$ cat src/rtl/output_port_scheduler.sv
// Output-channel scheduler: packet-granular round-robin among five requesters
// (x+, y+, x-, y-, local PE) with downstream credit tracking.
//
// state  | meaning
// -------+-------------------------------------------------------------
// IDLE   | no grant; pick the next requester in round-robin order
// ACTIVE | grant held until PACKET_FLITS flits have crossed the channel
module output_port_scheduler #(
  parameter int BUFFER_DEPTH = 5,
  parameter int PACKET_FLITS = 4,
  localparam int CW = $clog2(BUFFER_DEPTH + 1)
) (
  input  logic          clk,
  input  logic          reset,
  input  logic [4:0]    request_din,
  input  logic          credit_in_din,
  output logic [4:0]    grant_dout,
  output logic          xfer_dout,
  output logic [CW-1:0] credit_count_dout,
  output logic          busy_dout,
  output logic          overflow_err_dout
);

  localparam logic [0:0] IDLE   = 1'b0;
  localparam logic [0:0] ACTIVE = 1'b1;

  localparam int FW = (PACKET_FLITS > 1) ? $clog2(PACKET_FLITS) : 1;
  localparam logic [FW-1:0] LAST_FLIT = FW'(PACKET_FLITS - 1);
  localparam logic [CW-1:0] CREDIT_MAX = CW'(BUFFER_DEPTH);

  logic [0:0]    state;
  logic [2:0]    ptr;
  logic [2:0]    grant_idx;
  logic [FW-1:0] flit_cnt;

  logic          pick_valid;
  logic [2:0]    pick_idx;
  logic [3:0]    cand;

  function automatic logic [2:0] next_idx(input logic [2:0] idx);
    return (idx >= 3'd4) ? 3'd0 : idx + 3'd1;
  endfunction

  // Round-robin search from ptr; iterating downward lets the closest hit win.
  always_comb begin
    pick_valid = 1'b0;
    pick_idx   = 3'd0;
    cand       = 4'd0;
    for (int k = 4; k >= 0; k--) begin
      cand = {1'b0, ptr} + 4'(k);
      if (cand >= 4'd5) cand = cand - 4'd5;
      if (request_din[cand[2:0]]) begin
        pick_valid = 1'b1;
        pick_idx   = cand[2:0];
      end
    end
  end

  // A flit moves only while a granted requester is ready and a slot is free.
  always_comb begin
    xfer_dout = (state == ACTIVE) && (|(request_din & grant_dout))
                && (credit_count_dout != '0);
  end

  assign busy_dout = (state == ACTIVE);

  // Packet FSM: grant load, flit counting and pointer advance on packet end.
  always_ff @(posedge clk or posedge reset) begin
    if (reset) begin
      state      <= IDLE;
      grant_dout <= 5'd0;
      grant_idx  <= 3'd0;
      ptr        <= 3'd0;
      flit_cnt   <= '0;
    end else begin
      case (state)
        IDLE: begin
          if (pick_valid) begin
            grant_dout <= 5'd1 << pick_idx;
            grant_idx  <= pick_idx;
            flit_cnt   <= '0;
            state      <= ACTIVE;
          end
        end
        ACTIVE: begin
          if (xfer_dout) begin
            if (flit_cnt == LAST_FLIT) begin
              grant_dout <= 5'd0;
              ptr        <= next_idx(grant_idx);
              flit_cnt   <= '0;
              state      <= IDLE;
            end else begin
              flit_cnt <= flit_cnt + FW'(1);
            end
          end
        end
        default: begin
          state      <= IDLE;
          grant_dout <= 5'd0;
          flit_cnt   <= '0;
        end
      endcase
    end
  end

  // Credit counter: spend on xfer, refill on credit pulse, saturate and flag at the ceiling.
  always_ff @(posedge clk or posedge reset) begin
    if (reset) begin
      credit_count_dout <= CREDIT_MAX;
      overflow_err_dout <= 1'b0;
    end else begin
      case ({xfer_dout, credit_in_din})
        2'b10: credit_count_dout <= credit_count_dout - CW'(1);
        2'b01: begin
          if (credit_count_dout == CREDIT_MAX) overflow_err_dout <= 1'b1;
          else credit_count_dout <= credit_count_dout + CW'(1);
        end
        default: credit_count_dout <= credit_count_dout;
      endcase
    end
  end

endmodule

$ cat config.mk
export PLATFORM = asap7
export DESIGN_NAME = output_port_scheduler
export DESIGN_NICKNAME = d
export VERILOG_FILES = /design/src/rtl/output_port_scheduler.sv
export SDC_FILE = /design/constraint.sdc
export NUM_CORES = 1
export LEC_CHECK = 0
export BUFFER_PORTS_ARGS = -buffer_cell BUFx2_ASAP7_75t_R
export CAP_MARGIN = 20
export CORE_UTILIZATION = 50
export CORNER = TC
export CTS_BUF_LIST = BUFx4_ASAP7_75t_R BUFx8_ASAP7_75t_R
export DETAILED_ROUTE_END_ITERATION = 8
export PLACE_DENSITY_LB_ADDON = 0.05
export SLEW_MARGIN = 40
export SYNTH_ARGS = -nofsm -noshare
export SYNTH_HDL_FRONTEND = slang
export SYNTH_SLANG_ARGS = --single-unit
export TNS_END_PERCENT = 1
$ cat constraint.sdc
# times in ps, capacitances in fF
create_clock -name clk -period 460 [get_ports clk]
set_input_delay 92 -clock clk [delete_from_list [all_inputs] [get_ports clk]]
set_output_delay 92 -clock clk [all_outputs]
set_load 5 [all_outputs]
==> metrics.log, run 1 <==
INFO  metric gr_util_m4 = ~2.7%
INFO  metric detailedRoute.firstIterationViolations = 57
INFO  metric cts.hold.buffers_added = 0
INFO  metric crit_path_max_incr_delay = 103 ps
INFO  metric drive_gt1_share = 33.47%
INFO  metric criticalPathCategory = flop to flop
INFO  metric worstHoldPathType = flop to flop
INFO  metric row_count = 25
INFO  metric vias_per_cell = 7.196
INFO  metric synth_largest_type_area_fraction = about 28%
INFO  metric place_congestion = approximately 0.54
INFO  metric post_cts.repair.setup_buffers = 0
INFO  metric layout.cells.most_common = INVx1_ASAP7_75t_R
INFO  metric avgSynthCellArea = between 0.1 and 0.15 sq um
INFO  metric grt_max_degree = 25
INFO  metric place_area = roughly 27 sq um
INFO  metric static-leakage-power = between 0.015 and 0.02 uW
INFO  metric routed_wl = around 520 microns
INFO  metric design_power_total = around 500 uW
INFO  metric worst-path-max-fanout = 10
INFO  metric cts_buffer_depth = 2
INFO  metric use_m2 = 20.21%
INFO  metric clock_tree.htree_level_count = 1
INFO  metric regToRegSetupSlack = 36 ps
INFO  metric worst-endpoint-arrival = approximately 470 ps
INFO  metric post_cts_resized = 0
INFO  metric critical_path.slowest_cell = DFFASRHQNx1_ASAP7_75t_R
INFO  metric grt_pass1_vias = roughly 1,800
INFO  metric min_period_over_period = ~92%
INFO  metric synth-main-ff-cell = DFFASRHQNx1_ASAP7_75t_R
INFO  metric die_height = between 8 and 9 microns
INFO  metric synthToLayoutAreaGrowth = 14.94%
INFO  metric required_worst_endpoint = 506 ps
INFO  metric power-per-cell-area = 18,120 mW/mm^2
INFO  metric path_cells = INVx2 -> AND2x2 -> AO21x1 -> OA31x2 -> NOR2x1 -> AO221x1 -> OA211x2 -> OR3x1 -> AO32x1
INFO  metric fp.coreArea = 46.66 sq um
INFO  metric r2r_cells = 9
INFO  metric hp-start = overflow_err_dout
INFO  metric critical_path.endpoint_type = flop
INFO  metric placement.setup.worst_slack = about 41 ps
INFO  metric setup-violations-final = 0
INFO  metric design.die.area = 80.00 sq um
INFO  metric effective_utilization_at_floorplan = about half
INFO  metric drc_errors = 0
INFO  metric critical_path.reg2reg.endpoint = grant_dout[1]
INFO  metric ys_top_cells_by_area = DFFASRHQNx1_ASAP7_75t_R (28%), AND3x1_ASAP7_75t_R (5.8%), OR3x1_ASAP7_75t_R (5.8%)
INFO  metric maxSlewHeadroom = 51.39%
INFO  metric cts_tree = done
INFO  metric die_w = roughly 8.9 microns
INFO  metric cap_viol_max_count = 0
INFO  metric avgRoutedWirePerCell = 1.808 microns
INFO  metric ant_nets = 0
INFO  metric design_area = approximately 28 sq um
INFO  metric grt_pass1_wl = about 820 microns
INFO  metric tmin_final = approximately 420 ps
INFO  metric worst_clock_skew = around 2.9 ps
INFO  metric grt_most_used_layer = M2
INFO  metric vdd_ir_drop_max = 2.677 mV
INFO  metric finalMaxSlewViolations = 0
INFO  metric async_reset_ff_share = between 90% and 100%
INFO  metric tightestPinTransition = 155.6 ps
INFO  metric instance_count_of_the_mapped_netlist = between 200 and 250
INFO  metric grtUsagem3 = approximately 15%
INFO  metric mostFrequentLayoutCells = INVx1_ASAP7_75t_R (25), DFFASRHQNx1_ASAP7_75t_R (18), TIEHIx1_ASAP7_75t_R (18), BUFx2_ASAP7_75t_R (18)
INFO  metric clock_tree.root_cell = BUFx4_ASAP7_75t_R
INFO  metric clkLatencyLatePin = between 50 and 60 ps
INFO  metric hold_viol_final = 0
INFO  metric ys_types = 33
INFO  metric critical_path.startpoint_type = flop
INFO  metric grt_setup_unrepaired = no
INFO  metric seq_area_frac_synth = ~28%
INFO  metric cp-startpoint = ptr[2]
INFO  metric hold_depth = 2
INFO  metric synth.ff_latch_count = 18
INFO  metric vias = 2,058
INFO  metric cts.sinks = 18
INFO  metric rr_startpoint = ptr[2]
INFO  metric overflow = 0
INFO  metric layout.filler_cells = between 200 and 300
INFO  metric achievable-frequency = 2.361 GHz
INFO  metric post-synth-top-area-cell = DFFASRHQNx1_ASAP7_75t_R
INFO  metric top_ports = 19
INFO  metric min_delay_worst_endpoint = overflow_err_dout
INFO  metric drt_pre_antenna_iters = 3
INFO  metric detailed_place_hpwl = about 410 microns
INFO  metric track_usage = under 10%
INFO  metric antenna-diode-count = 0
INFO  metric status = finished clean
INFO  metric numCtsBuffers = 3
INFO  metric setup_slack = roughly 36 ps
INFO  metric warnings_from_yosys = 1
INFO  metric placement.io_buffers = 18
INFO  metric synthesis.area = between 20 and 25 sq um
INFO  metric fin_setup_tns = 0 ps
INFO  metric clkSlewWorstSetupHoldPaths = between 15 and 20 ps
INFO  metric final_nets = around 250
-- kinds of logic (layout without fill, tap and decap cells) --
logic type      count (synthesis)  in the layout  synth area share (%)
simple gates                   74             74                 27.63
other cells                     1             18                0.1814
compound gates                 63             63                 29.50
fa+ha+maj                       1              1                0.8464
buf+inv                        37             55                 8.827
flops                          18             18                 28.30
xor+xnor                        7              7                 4.716
-- worst max-delay path, delay by kind of cell (launching register included) --
| kind | cells | cell delay (ps) |
|---|---|---|
| buf+inv | 1 | 44 |
| flops | 1 | 103 |
| compound gates | 5 | 185 |
| simple gates | 3 | 83 |
-- area by class of cell --
cell class,instances,area (sq um),area share (%)
clock buffers,4,0.4811,1.736
tie cells,18,0.7873,2.841
repair buffers,24,1.837,6.628
multi-input cells,145,15.12,54.55
inverters,27,1.210,4.366
flip-flops and latches,18,6.823,24.62
well taps,50,1.458,5.260
-- where the power goes --
| part | switching [uW] | internal (uW) | leakage [uW] | total, uW |
|---|---|---|---|---|
| clock network | 14.0 | 19.0 | 0.000597 | 33.0 |
| registers | 24.2 | 72.9 | 0.00303 | 97.1 |
| logic | 196 | 176 | 0.0163 | 372 |
-- per-layer routing --
layer / vias to the layer above / wire (microns)
M7: - / 0
M1: 759 / -
M3: 157 / 241
M4: 18 / 64
M2: 1124 / 195
M5: 0 / 16
M6: 0 / 0
-- synthesized netlist by cell type (4+ instances only) --
master	n
NAND2x1_ASAP7_75t_R	5
AO21x1_ASAP7_75t_R	14
INVx1_ASAP7_75t_R	25
OA211x2_ASAP7_75t_R	11
NOR2x1_ASAP7_75t_R	11
DFFASRHQNx1_ASAP7_75t_R	18
BUFx2_ASAP7_75t_R	5
OAI21x1_ASAP7_75t_R	10
AND3x1_ASAP7_75t_R	16
OR4x1_ASAP7_75t_R	4
OR3x1_ASAP7_75t_R	16
OA21x2_ASAP7_75t_R	11
AO32x1_ASAP7_75t_R	6
AND2x2_ASAP7_75t_R	15
-- registers in the layout (all words and copies together), names as in the netlist --
name,flops
busy_dout,1
credit_count_dout,3
flit_cnt,2
grant_dout,5
grant_idx,3
overflow_err_dout,1
ptr,3
-- worst max-delay path by stage --
stage                           end  slack (ps)  cells after the start
4_1_cts               grant_dout[1]          41                      9
3_5_place_dp          grant_dout[1]          41                      9
2_1_floorplan  credit_count_dout[1]          33                      9
3_3_place_gp          grant_dout[1]          44                      9
5_1_grt               grant_dout[1]          26                      9
6_report              grant_dout[1]          36                      9
-- stage by stage --
stage | hold slack (ps) | utilization, % | cells
5_1_grt | 70.54 | 59.41 | 286
6_report | 66.96 | 59.41 | 286
3_5_place_dp | 68.07 | 58.38 | 282
4_1_cts | 67.88 | 59.41 | 286
2_1_floorplan | 73.08 | - | 218
3_3_place_gp | 68.36 | 58.38 | 282
Note: power is estimated with default switching activity, not from simulation.
==> inputs of run 2 (changes only) <==
--- a/config.mk
+++ b/config.mk
@@ -5,11 +5,12 @@
 export SDC_FILE = /design/constraint.sdc
 export NUM_CORES = 1
 export LEC_CHECK = 0
+export ABC_AREA = 0
 export BUFFER_PORTS_ARGS = -buffer_cell BUFx2_ASAP7_75t_R
 export CAP_MARGIN = 20
 export CORE_UTILIZATION = 50
 export CORNER = TC
-export CTS_BUF_LIST = BUFx4_ASAP7_75t_R BUFx8_ASAP7_75t_R
+export CTS_BUF_LIST = BUFx16f_ASAP7_75t_R
 export DETAILED_ROUTE_END_ITERATION = 8
 export PLACE_DENSITY_LB_ADDON = 0.05
 export SLEW_MARGIN = 40
==> run 2 against run 1 <==
- die area stayed put
- clock skew is 1.1 ps lower
- sequential share of layout area is 0.47 points lower
- worst hold slack better by 0.26 ps
- register-to-register slack better by 2 ps
- combinational power hardly changed
- wire length is 0.97% higher
- first-iteration DRC count is 32% higher
- total power is 6.2% higher
- largest power group unchanged
==> metrics.log, run 2 (synthesis results as in run 1) <==
INFO  metric routed-wl-m4 = 62 microns (was 64 microns)
INFO  metric numCtsBuffers = 3 (unchanged)
INFO  metric worstHoldPathType = flop to flop (unchanged)
INFO  metric design.die.area = 80.00 sq um (unchanged)
INFO  metric setup_slack = 38.94 ps (was 36.45 ps)
INFO  metric clock_tree.root_cell = BUFx16f_ASAP7_75t_R (was BUFx4_ASAP7_75t_R)
INFO  metric flip_flop_and_latch_area = 6.823 sq um (unchanged)
INFO  metric vias_per_cell = 7.182 (was 7.196)
INFO  metric worst_clock_skew = 1.776 ps (was 2.871 ps)
INFO  metric worst-path-max-fanout = 10 (unchanged)
INFO  metric routed_wl = 522 microns (was 517 microns)
INFO  metric overflow = 0 (unchanged)
INFO  metric critical_path.slowest_cell = DFFASRHQNx1_ASAP7_75t_R (unchanged)
INFO  metric grt_pass1_vias = 1,779 (was 1,771)
INFO  metric placement.setup.worst_slack = 40.63 ps (unchanged)
INFO  metric critical_path.endpoint_type = flop (unchanged)
INFO  metric hp-start = overflow_err_dout (unchanged)
INFO  metric critical_path.reg2reg.endpoint = grant_dout[1] (unchanged)
INFO  metric fp.coreArea = 46.66 sq um (unchanged)
INFO  metric required_worst_endpoint = 490 ps (was 506 ps)
INFO  metric drc_errors = 0 (unchanged)
INFO  metric synthToLayoutAreaGrowth = 17.17% (was 14.94%)
INFO  metric wl_m3 = 247 microns (was 241 microns)
INFO  metric cts.sinks = 18 (unchanged)
INFO  metric fin_setup_tns = 0 ps (unchanged)
INFO  metric track_usage = 8.316% (was 8.178%)
INFO  metric place_congestion = 0.5382 (unchanged)
INFO  metric cts_tree = done (unchanged)
INFO  metric grt_setup_unrepaired = no (unchanged)
INFO  metric detailed_place_hpwl = 407.5 microns (unchanged)
INFO  metric clock_tree.htree_level_count = 1 (unchanged)
INFO  metric grt_max_degree = 25 (unchanged)
INFO  metric cts.hold.buffers_added = 0 (unchanged)
INFO  metric die_height = 8.944 microns (unchanged)
INFO  metric vdd_ir_drop_max = 4.020 mV (was 2.677 mV)
INFO  metric cap_viol_max_count = 0 (unchanged)
INFO  metric hold_viol_final = 0 (unchanged)
INFO  metric setup-violations-final = 0 (unchanged)
INFO  metric routedLengthm2 = 194 microns (was 195 microns)
INFO  metric min_delay_worst_endpoint = overflow_err_dout (unchanged)
INFO  metric clkLatencyLatePin = 37 ps (was 51 ps)
INFO  metric avgRoutedWirePerCell = 1.825 microns (was 1.808 microns)
INFO  metric mostFrequentLayoutCells = INVx1_ASAP7_75t_R (25), DFFASRHQNx1_ASAP7_75t_R (18), TIEHIx1_ASAP7_75t_R (18), BUFx2_ASAP7_75t_R (18) (unchanged)
INFO  metric max_flop_register = grant_dout (unchanged)
INFO  metric drive_gt1_share = 33.47% (unchanged)
INFO  metric min_period_over_period = 91.53% (was 92.08%)
INFO  metric maxSlewHeadroom = 51.28% (was 51.39%)
INFO  metric cts_buffer_depth = 2 (unchanged)
INFO  metric die_w = 8.944 microns (unchanged)
INFO  metric antenna-diode-count = 0 (unchanged)
INFO  metric layout.filler_cells = 248 (was 253)
INFO  metric top_ports = 19 (unchanged)
INFO  metric tmin_final = 421.1 ps (was 423.5 ps)
INFO  metric finalMaxSlewViolations = 0 (unchanged)
INFO  metric multi_input_comb_area = 15.12 sq um (unchanged)
INFO  metric critical_path.startpoint_type = flop (unchanged)
INFO  metric tightestPinTransition = 155.9 ps (was 155.6 ps)
INFO  metric grt_pass1_wl = 826 microns (was 821 microns)
INFO  metric path_cells = INVx2 -> AND2x2 -> AO21x1 -> OA31x2 -> NOR2x1 -> AO221x1 -> OA211x2 -> OR3x1 -> AO32x1 (unchanged)
INFO  metric regToRegSetupSlack = 39 ps (was 36 ps)
INFO  metric final_nets = 246 (unchanged)
INFO  metric hold_depth = 2 (unchanged)
INFO  metric highest-signal-layer = M5 (unchanged)
INFO  metric vias = 2,054 (was 2,058)
INFO  metric post_cts_resized = 0 (unchanged)
INFO  metric ant_nets = 0 (unchanged)
INFO  metric effective_utilization_at_floorplan = 51.69% (unchanged)
INFO  metric r2r_cells = 9 (unchanged)
INFO  metric layout.cells.most_common = INVx1_ASAP7_75t_R (unchanged)
INFO  metric rr_startpoint = ptr[2] (unchanged)
INFO  metric drt_pre_antenna_iters = 3 (unchanged)
INFO  metric detailedRoute.firstIterationViolations = 75 (was 57)
INFO  metric power-per-cell-area = 18,890 mW/mm^2 (was 18,120 mW/mm^2)
INFO  metric number_of_flip_flops_in_the_largest_register = 5 (unchanged)
INFO  metric placement.io_buffers = 18 (unchanged)
INFO  metric achievable-frequency = 2.375 GHz (was 2.361 GHz)
INFO  metric status = finished clean (unchanged)
INFO  metric row_count = 25 (unchanged)
INFO  metric post_cts.repair.setup_buffers = 0 (unchanged)
INFO  metric clkSlewWorstSetupHoldPaths = 9 ps (was 20 ps)
INFO  metric criticalPathCategory = flop to flop (unchanged)
INFO  metric static-leakage-power = 0.02089 uW (was 0.01990 uW)
INFO  metric worst-endpoint-arrival = 451 ps (was 470 ps)
INFO  metric crit_path_max_incr_delay = 100 ps (was 103 ps)
-- run 2: stage by stage --
step	area [sq um]	total power, uW	std cells	utilization, %	hold slack [ps]
after global routing	28.26	550.5	286	60.56	70.86
after detailed placement	27.24	465.8	282	58.38	68.07
after global placement	27.24	462.4	282	58.38	68.36
after CTS	28.26	530.9	286	60.56	68.17
final	28.26	533.7	286	60.56	67.22
after floorplan	24.86	417.9	218	-	73.08
-- run 2: metal layers --
layer | GRT usage, % | vias to the layer above
M6 | 0 | 0
M7 | 0 | -
M4 | 2.728 | 16
M3 | 15.06 | 152
M2 | 20.19 | 1127
M1 | - | 759
M5 | 2.802 | 0
-- run 2: how the worst max path moves through the flow --
stage | start | slack [ps] | endpoint | cells past startpoint
4_1_cts | ptr[2] | 41 | grant_dout[1] | 9
2_1_floorplan | request_din[4] | 33 | credit_count_dout[1] | 9
6_report | ptr[2] | 39 | grant_dout[1] | 9
3_3_place_gp | ptr[2] | 44 | grant_dout[1] | 9
5_1_grt | ptr[2] | 27 | grant_dout[1] | 9
3_5_place_dp | ptr[2] | 41 | grant_dout[1] | 9
-- run 2: area by class of cell --
class / count / share of cell area, %
multi-input cells: 145 / 53.51
flip-flops and latches: 18 / 24.15
clock buffers: 3 / 3.406
inverters: 27 / 4.283
well taps: 50 / 5.160
repair buffers: 24 / 6.502
tie cells: 18 / 2.786
clock inverters: 1 / 0.2064
-- run 2: power by group --
group	internal [uW]	total (uW)	leakage (uW)	switching, uW
clock	45.6	63.7	0.00159	18.0
sequential	73.5	97.8	0.00303	24.3
combinational	176	372	0.0163	197
total	295	534	0.0209	239
-- run 2: critical path: cells and delay by family (launching register included) --
family	cells	cell delay [ps]
compound gates	5	185
buf+inv	1	44
flops	1	100
simple gates	3	83
==> inputs of run 3 (changes only) <==
--- a/config.mk
+++ b/config.mk
@@ -8,10 +8,11 @@
 export ABC_AREA = 0
 export BUFFER_PORTS_ARGS = -buffer_cell BUFx2_ASAP7_75t_R
 export CAP_MARGIN = 20
-export CORE_UTILIZATION = 50
+export CORE_UTILIZATION = 35
 export CORNER = TC
 export CTS_BUF_LIST = BUFx16f_ASAP7_75t_R
 export DETAILED_ROUTE_END_ITERATION = 8
+export GPL_ROUTABILITY_DRIVEN = 0
 export PLACE_DENSITY_LB_ADDON = 0.05
 export SLEW_MARGIN = 40
 export SYNTH_ARGS = -nofsm -noshare
==> run 3 against run 2 <==
- combinational power grew 1%
- clock skew is essentially flat
- critical path type unchanged
- worst hold slack gained 0.64 ps
==> metrics.log, run 3 (synthesis results as in run 1) <==
INFO  metric track_usage = 6.346% (was 8.316%)
INFO  metric setup-violations-final = 0 (unchanged)
INFO  metric number_of_flip_flops_in_the_largest_register = 5 (unchanged)
INFO  metric final_util = 42.61% (was 60.56%)
INFO  metric detailed_place_hpwl = 421.3 microns (was 407.5 microns)
INFO  metric criticalPathCategory = flop to flop (unchanged)
INFO  metric row_count = 30 (was 25)
INFO  metric hold_depth = 2 (unchanged)
INFO  metric design_power_total = 533.6 uW (was 533.7 uW)
INFO  metric effective_utilization_at_floorplan = 36.03% (was 51.69%)
INFO  metric synthToLayoutAreaGrowth = 18.26% (was 17.17%)
INFO  metric numCtsBuffers = 3 (unchanged)
INFO  metric grt_max_degree = 25 (unchanged)
INFO  metric worstHoldPathType = flop to flop (unchanged)
INFO  metric die_w = 10.30 microns (was 8.944 microns)
INFO  metric required_worst_endpoint = 478 ps (was 490 ps)
INFO  metric status = finished clean (unchanged)
INFO  metric hold_viol_final = 0 (unchanged)
INFO  metric critical_path.endpoint_type = flop (unchanged)
INFO  metric grt_pass1_wl = 884 microns (was 826 microns)
INFO  metric fin_setup_tns = 0 ps (unchanged)
INFO  metric vdd_ir_drop_max = 3.916 mV (was 4.020 mV)
INFO  metric mostFrequentLayoutCells = INVx1_ASAP7_75t_R (25), DFFASRHQNx1_ASAP7_75t_R (18), TIEHIx1_ASAP7_75t_R (18), BUFx2_ASAP7_75t_R (18) (unchanged)
INFO  metric rr_startpoint = ptr[0] (was ptr[2])
INFO  metric detailedRoute.firstIterationViolations = 47 (was 75)
INFO  metric cts_buffer_depth = 2 (unchanged)
INFO  metric vias_per_cell = 6.763 (was 7.182)
INFO  metric clock_tree.root_cell = BUFx16f_ASAP7_75t_R (unchanged)
INFO  metric cp-startpoint = ptr[0] (was ptr[2])
INFO  metric max_flop_register = grant_dout (unchanged)
INFO  metric antenna-diode-count = 0 (unchanged)
INFO  metric path_cells = INVx2 -> NAND2x1 -> XNOR2x2 -> AO21x2 -> OR2x2 -> OR4x1 -> OA21x2 -> NOR2x1 -> AO32x1 (was INVx2 -> AND2x2 -> AO21x1 -> OA31x2 -> NOR2x1 -> AO221x1 -> OA211x2 -> OR3x1 -> AO32x1)
INFO  metric crit_path_max_incr_delay = 84 ps (was 100 ps)
INFO  metric post_cts_resized = 0 (unchanged)
INFO  metric drive_gt1_share = 33.19% (was 33.47%)
INFO  metric clock_tree.htree_level_count = 1 (unchanged)
INFO  metric drt_pre_antenna_iters = 5 (was 3)
INFO  metric cts.sinks = 18 (unchanged)
INFO  metric hp-start = overflow_err_dout (unchanged)
INFO  metric finalMaxSlewViolations = 0 (unchanged)
INFO  metric cts.hold.buffers_added = 0 (unchanged)
INFO  metric die_height = 10.30 microns (was 8.944 microns)
INFO  metric critical_path.slowest_cell = DFFASRHQNx1_ASAP7_75t_R (unchanged)
INFO  metric design.die.area = 106.1 sq um (was 80.00 sq um)
INFO  metric tightestPinTransition = 161.3 ps (was 155.9 ps)
INFO  metric achievable-frequency = 2.413 GHz (was 2.375 GHz)
INFO  metric avgRoutedWirePerCell = 1.875 microns (was 1.825 microns)
INFO  metric final_nets = 245 (was 246)
INFO  metric worst-path-max-fanout = 14 (was 10)
INFO  metric cts_tree = done (unchanged)
INFO  metric static-leakage-power = 0.02090 uW (was 0.02089 uW)
INFO  metric grt_pass1_vias = 1,849 (was 1,779)
INFO  metric worst_clock_skew = 1.825 ps (was 1.776 ps)
INFO  metric overflow = 0 (unchanged)
INFO  metric power-per-cell-area = 18,710 mW/mm^2 (was 18,890 mW/mm^2)
INFO  metric tmin_final = 414.5 ps (was 421.1 ps)
INFO  metric top_ports = 19 (unchanged)
INFO  metric post_cts.repair.setup_buffers = 0 (unchanged)
INFO  metric drc_errors = 0 (unchanged)
INFO  metric ant_nets = 0 (unchanged)
INFO  metric fp.coreArea = 66.92 sq um (was 46.66 sq um)
INFO  metric critical_path.startpoint_type = flop (unchanged)
INFO  metric min_period_over_period = 90.11% (was 91.53%)
INFO  metric vias = 1,995 (was 2,054)
INFO  metric worst-endpoint-arrival = 433 ps (was 451 ps)
INFO  metric layout.cells.most_common = INVx1_ASAP7_75t_R (unchanged)
INFO  metric clkSlewWorstSetupHoldPaths = 10 ps (was 9 ps)
INFO  metric clkLatencyLatePin = 37 ps (about the same)
INFO  metric placement.io_buffers = 18 (unchanged)
INFO  metric cap_viol_max_count = 0 (unchanged)
INFO  metric grt_setup_unrepaired = no (unchanged)
INFO  metric r2r_cells = 9 (unchanged)
INFO  metric hold_slack = 67.86 ps (was 67.22 ps)
INFO  metric routed_wl = 553 microns (was 522 microns)
INFO  metric maxSlewHeadroom = 49.61% (was 51.28%)
[run 3: final cells by class]
type                       instances  area [sq um]
fill                             370         38.40
timing repair buffer              23         1.808
tie                               18        0.7873
clock buffer                       3        0.9623
multi-input combinational        145         15.12
tap                               60         1.750
inverter                          27         1.210
sequential                        18         6.823
clock inverter                     1       0.05832
[run 3: metal layers]
layer	up-vias	GRT usage, %	wire length [microns]
M5	0	2.064	14
M4	15	1.609	48
M7	-	0	0
M6	0	0	0
M1	758	-	-
M3	132	12.22	270
M2	1090	14.99	221
[run 3: path summary, 6_finish.rpt]
kind	end	slack, ps
max	grant_dout[0]	45
min	overflow_err_dout	68
max reg2reg	grant_dout[0]	45
min reg2reg	overflow_err_dout	68
max in group asynchronous	credit_count_dout[2]	298
min in group asynchronous	flit_cnt[1]	94
[run 3: worst max-delay path: cells and delay by family (launching register included)]
| kind | cells | cell delay, ps |
|---|---|---|
| AOI/OAI and AO/OA | 3 | 102 |
| buffers and inverters | 1 | 31 |
| DFF | 1 | 84 |
| xor gates and xnor gates | 1 | 43 |
| and+or+nand+nor | 4 | 131 |
[run 3: stage by stage]
step	worst slack, ps	area [sq um]	instances
after floorplan	33.15	24.86	218
after global placement	46.80	27.50	291
after detailed placement	43.97	27.50	291
after CTS	48.09	28.52	295
after global routing	32.04	28.52	295
final	45.50	28.52	295
[run 3: where the power goes]
part           switching (uW)  internal (uW)  total (uW)  leakage, uW
Clock                    18.9           45.7        64.5      0.00159
Sequential               19.2           73.5        92.7      0.00303
Combinational             201            175         376       0.0163
Total                     239            294         534       0.0209
